`src/rtl/conv_seq_ctrl.sv`:
```
// Convolution sequencer: walks X/Y memories with a nested index loop,
// multiply-accumulates each product pair and writes z[i] to the Z memory.
module conv_seq_ctrl #(
    parameter int DATA_W = 16,
    parameter int ADDR_W = 5,
    parameter int ACC_W  = 2*DATA_W+ADDR_W
) (
    input  logic                clk,
    input  logic                rst_a,
    input  logic                start,
    input  logic [ADDR_W:0]     size_x,
    input  logic [ADDR_W:0]     size_y,
    output logic                busy,
    output logic                done,
    output logic                x_rd,
    output logic [ADDR_W-1:0]   x_addr,
    input  logic [DATA_W-1:0]   x_data,
    output logic                y_rd,
    output logic [ADDR_W-1:0]   y_addr,
    input  logic [DATA_W-1:0]   y_data,
    output logic                z_we,
    output logic [ADDR_W:0]     z_addr,
    output logic [ACC_W-1:0]    z_data
);
    localparam int SW = ADDR_W + 1;

    typedef enum logic [2:0] {
        S_IDLE, S_SETUP, S_RUN, S_DRAIN, S_WRITE, S_DONE
    } state_t;

    state_t              state_q, state_d;
    logic [SW-1:0]       nx_q, nx_d, ny_q, ny_d;
    logic [SW-1:0]       i_q, i_d, k_q, k_d, k_hi_q, k_hi_d;
    logic [ACC_W-1:0]    acc_q, acc_d;
    logic                rd_q, rd_d;

    logic [2*DATA_W-1:0] prod;
    logic [SW-1:0]       i_inc;
    logic [SW:0]         i_last;

    assign prod   = x_data * y_data;
    assign i_inc  = i_q + SW'(1);
    assign i_last = {1'b0, nx_q} + {1'b0, ny_q} - (SW+1)'(2);

    always_comb begin
        state_d = state_q;
        nx_d    = nx_q;
        ny_d    = ny_q;
        i_d     = i_q;
        k_d     = k_q;
        k_hi_d  = k_hi_q;
        rd_d    = 1'b0;
        acc_d   = acc_q;
        busy    = (state_q != S_IDLE);
        done    = 1'b0;
        x_rd    = 1'b0;
        y_rd    = 1'b0;
        x_addr  = '0;
        y_addr  = '0;
        z_we    = 1'b0;
        z_addr  = '0;
        z_data  = '0;

        // Read data arrives one cycle after the read, so accumulation lags RUN by one.
        if (rd_q) begin
            acc_d = acc_q + {{(ACC_W-2*DATA_W){1'b0}}, prod};
        end

        case (state_q)
            S_IDLE: begin
                if (start) begin
                    nx_d = size_x;
                    ny_d = size_y;
                    i_d  = '0;
                    if (size_x == '0 || size_y == '0) state_d = S_DONE;
                    else                              state_d = S_SETUP;
                end
            end
            S_SETUP: begin
                k_d    = (i_inc > ny_q) ? (i_inc - ny_q) : '0;
                k_hi_d = (i_q < nx_q - SW'(1)) ? i_q : (nx_q - SW'(1));
                acc_d  = '0;
                state_d = S_RUN;
            end
            S_RUN: begin
                x_rd   = 1'b1;
                y_rd   = 1'b1;
                x_addr = ADDR_W'(k_q);
                y_addr = ADDR_W'(i_q - k_q);
                rd_d   = 1'b1;
                if (k_q == k_hi_q) state_d = S_DRAIN;
                else               k_d = k_q + SW'(1);
            end
            S_DRAIN: state_d = S_WRITE;
            S_WRITE: begin
                z_we   = 1'b1;
                z_addr = i_q;
                z_data = acc_q;
                if ({1'b0, i_q} == i_last) begin
                    state_d = S_DONE;
                end else begin
                    i_d     = i_inc;
                    state_d = S_SETUP;
                end
            end
            S_DONE: begin
                done    = 1'b1;
                state_d = S_IDLE;
            end
            default: state_d = S_IDLE;
        endcase
    end

    always_ff @(posedge clk or posedge rst_a) begin
        if (rst_a) begin
            state_q <= S_IDLE;
            nx_q    <= '0;
            ny_q    <= '0;
            i_q     <= '0;
            k_q     <= '0;
            k_hi_q  <= '0;
            acc_q   <= '0;
            rd_q    <= 1'b0;
        end else begin
            state_q <= state_d;
            nx_q    <= nx_d;
            ny_q    <= ny_d;
            i_q     <= i_d;
            k_q     <= k_d;
            k_hi_q  <= k_hi_d;
            acc_q   <= acc_d;
            rd_q    <= rd_d;
        end
    end
endmodule

```
`config.mk`:
```
export PLATFORM = asap7
export DESIGN_NAME = conv_seq_ctrl
export DESIGN_NICKNAME = d
export VERILOG_FILES = /design/src/rtl/conv_seq_ctrl.sv
export SDC_FILE = /design/constraint.sdc
export NUM_CORES = 1
export LEC_CHECK = 0
export BUFFER_PORTS_ARGS = -buffer_cell BUFx2_ASAP7_75t_R
export CORE_MARGIN = 2.5
export CORE_UTILIZATION = 49
export CORNER = TC
export CTS_BUF_LIST = BUFx2_ASAP7_75t_R
export DETAILED_ROUTE_END_ITERATION = 10
export GPL_TIMING_DRIVEN = 0
export PLACE_DENSITY = 0.75
export SETUP_SLACK_MARGIN = 40.0
export SYNTH_ARGS = -nofsm -noshare
export SYNTH_HDL_FRONTEND = slang
export SYNTH_SLANG_ARGS = --single-unit
```
`constraint.sdc`:
```
# times in ps, capacitances in fF
create_clock -name clk -period 1210 [get_ports clk]
set_input_delay 121 -clock clk [delete_from_list [all_inputs] [get_ports clk]]
set_output_delay 121 -clock clk [all_outputs]
set_load 10 [all_outputs]
```
==> flow_summary.yaml <==
die:
  die_h_um: 25.4
  core_area_um2: 407
  dieArea_um2: 645
  die_w_um: 25.4
  start_util_pct: 50.1
  ios: 105
  row_count: 74
placement:
  routabilityCongestion: 0.610
  io_buffers: 93
  hpwlAfterDp_mm: 4.01
setup_path:
  cp-end-kind: "register"
  r2r_cells: 16
  cp.arrival_ps: 1017
  rrSetupSlack_ps: 447
  path_class: "in -> reg"
  worst_r2r_endpoint: "acc_q[36]$_DFFE_PP0P_"
  crit_path_start_kind: "input port"
  crit_required_ps: 1264
  r2r_start: "acc_q[4]$_DFFE_PP0P_"
  crit_fanout: 10
clock_tree:
  cts_max_level: 3
  cts-buffers-inserted: 9
  postCtsSetupBuffers: 0
  postCtsHoldBufs: 0
  cts_root_buf: "BUFx2"
  ctsResizeCount: 0
  numClockSinks: 71
  cts_tree: "built"
  clk_latency_ps: 71
  clockBufferDepth: 2
  path_clk_slew_ps: 39
layout:
  diodes: 0
  nets: 2199
  syn_to_final_growth_pct: 7.84
  seqCellArea_um2: 26.9
  fill_cells: 2200
  multi_input_area_um2: 155
  drive_gt1_share_pct: 41.9
sta:
  setup_viol: 0
  fin_skew_ps: 7.25
  finalHoldViolCount: 0
  max-slew-margin-rel_pct: 53.4
  fmax_ghz: 1.04
  rsz0062_at_grt: "no"
  setup_tns_ps: 0
  finalWorstPathRequiredPeriod_ps: 963
  maxSlewViolCount: 0
  post-route-period-util_pct: 79.6
  tightest_slew_ps: 149
global_route:
  grt_max_degree: 27
  grt_pass1_vias: 14400
  grtUsageTotal_pct: 8.82
  gr-total-overflow: 0
  grt_pass1_wl_mm: 7.43
synthesis:
  ys_seq_area_share_pct: 13.2
  synth_area_per_cell_um2: 0.117
  synthFlopType: "DFFASRHQNx1"
  ys.warnings.count: 1
  ys_ff_latch: 71
  post-synth-top-count-cell: "INVx1"
  synth-async-reset-ratio_pct: 100
  ys_types: 44
  synth_cells: 1748
  synth.largest_area_cell: "FAx1"
  synthTopCellsByCount: "INVx1 (356), AND2x2 (293), FAx1 (228), NAND2x1 (94), XNOR2x2 (86)"
  syn-cell-area_um2: 204
  synth.area.top_cells: "FAx1 (23%), DFFASRHQNx1 (13%), AND2x2 (13%)"
  netlist.area_leader.share_pct: 22.8
detailed_routing:
  drt_wl_total_mm: 4.67
  vias: 14800
  ant_nets: 0
  viasPerCell: 7.12
  drc: 0
  dr.pass1.iters: 4
  wl_per_cell_um: 2.25
  drtIter0Drc: 355
min_path:
  hp-class: "reg -> reg"
  hp-start: "k_hi_q[1]$_DFFE_PP0P_"
  hold_depth: 1
  holdPathEnd: "k_hi_q[1]$_DFFE_PP0P_"
outcome:
  status: "completed"
run:
  drv_cap: 0
==> how the worst max path moves through the flow <==
stage                     cells past startpoint  slack [ps]                     to  startpoint
final                                        21         247  acc_q[36]$_DFFE_PP0P_   y_data[4]
after global routing                         21         230  acc_q[36]$_DFFE_PP0P_   y_data[4]
after CTS                                    21         263  acc_q[31]$_DFFE_PP0P_   y_data[4]
after detailed placement                     21         185  acc_q[31]$_DFFE_PP0P_   y_data[4]
after global placement                       21         189  acc_q[31]$_DFFE_PP0P_   y_data[4]
after floorplan                              20         305  acc_q[31]$_DFFE_PP0P_   y_data[2]
==> metal layers <==
layer  GRT usage [%]  vias up  part of all wire [%]  wire length, µm
M7                 0        -                     0                0
M6                 0        0                     0                0
M5              1.95        2                   3.5              163
M4              2.66      141                    13              593
M3              18.5      992                    50             2360
M2              19.6     8533                    33             1550
M1                 -     5114                     -                -
==> sequential cells by signal, summed over array words and instances, names as in the netlist <==
name	flops
nx_q	6
state_q	3
k_hi_q	6
acc_q	37
k_q	6
rd_q	1
i_q	6
ny_q	6
==> cells by family after synthesis <==
| family | Yosys count | synth area share [%] |
|---|---|---|
| other cells | 1 | 0.0215 |
| flops | 71 | 13.2 |
| simple gates | 612 | 26.9 |
| xor+xnor | 159 | 12.5 |
| fa+ha+maj | 261 | 24.9 |
| buf+inv | 439 | 10.6 |
| compound gates | 205 | 11.8 |
==> critical path, cell delays in order <==
cell	delay, ps
BUFx2	25
BUFx2	41
BUFx2	44
AND2x2	31
FAx1	43
INVx1	21
FAx1	69
FAx1	87
FAx1	60
INVx1	23
FAx1	44
INVx1	20
FAx1	82
AND2x2	39
OR3x1	28
OA211x2	39
OA211x2	46
OR5x1	51
NAND3x1	27
AND5x1	46
AO21x2	19
==> final cells by class <==
class,instances,area share (%)
inverters,356,7.09
clock buffers,10,0.332
multi-input cells,1237,70.6
tie cells,71,1.41
plain buffers,83,2.79
repair buffers,95,3.38
flip-flops and latches,71,12.2
clock inverters,6,0.206
well taps,148,1.96
==> cells in the final DEF, fill, tap and decap left out, types with 38 or more instances in the layout <==
cell type / Yosys / layout
OA21x2: 48 / 48
NAND2x1: 94 / 94
OR3x1: 38 / 38
NOR2x1: 61 / 61
AND2x2: 293 / 293
TIEHIx1: 1 / 71
OR2x2: 46 / 46
FAx1: 228 / 228
INVx1: 356 / 355
XNOR2x2: 86 / 86
DFFASRHQNx1: 71 / 71
AND3x1: 44 / 44
AO21x1: 46 / 46
XOR2x2: 70 / 70
BUFx2: 81 / 184
==> metrics by stage <==
stage / util (%) / instances / cell area, µm² / hold slack (ps) / worst slack [ps]
finish: 54.1 / 2077 / 220 / 58.5 / 247
global placement: 53.6 / 2059 / 218 / 60.2 / 189
global route: 54.1 / 2077 / 220 / 59.7 / 230
floorplan: - / 1818 / 207 / 58.2 / 305
detailed placement: 53.8 / 2061 / 219 / 61.3 / 185
CTS: 54.1 / 2077 / 220 / 58.6 / 263
Power is not shown: default switching activity piles up to over one toggle a cycle in this logic, so the estimate is an artifact.
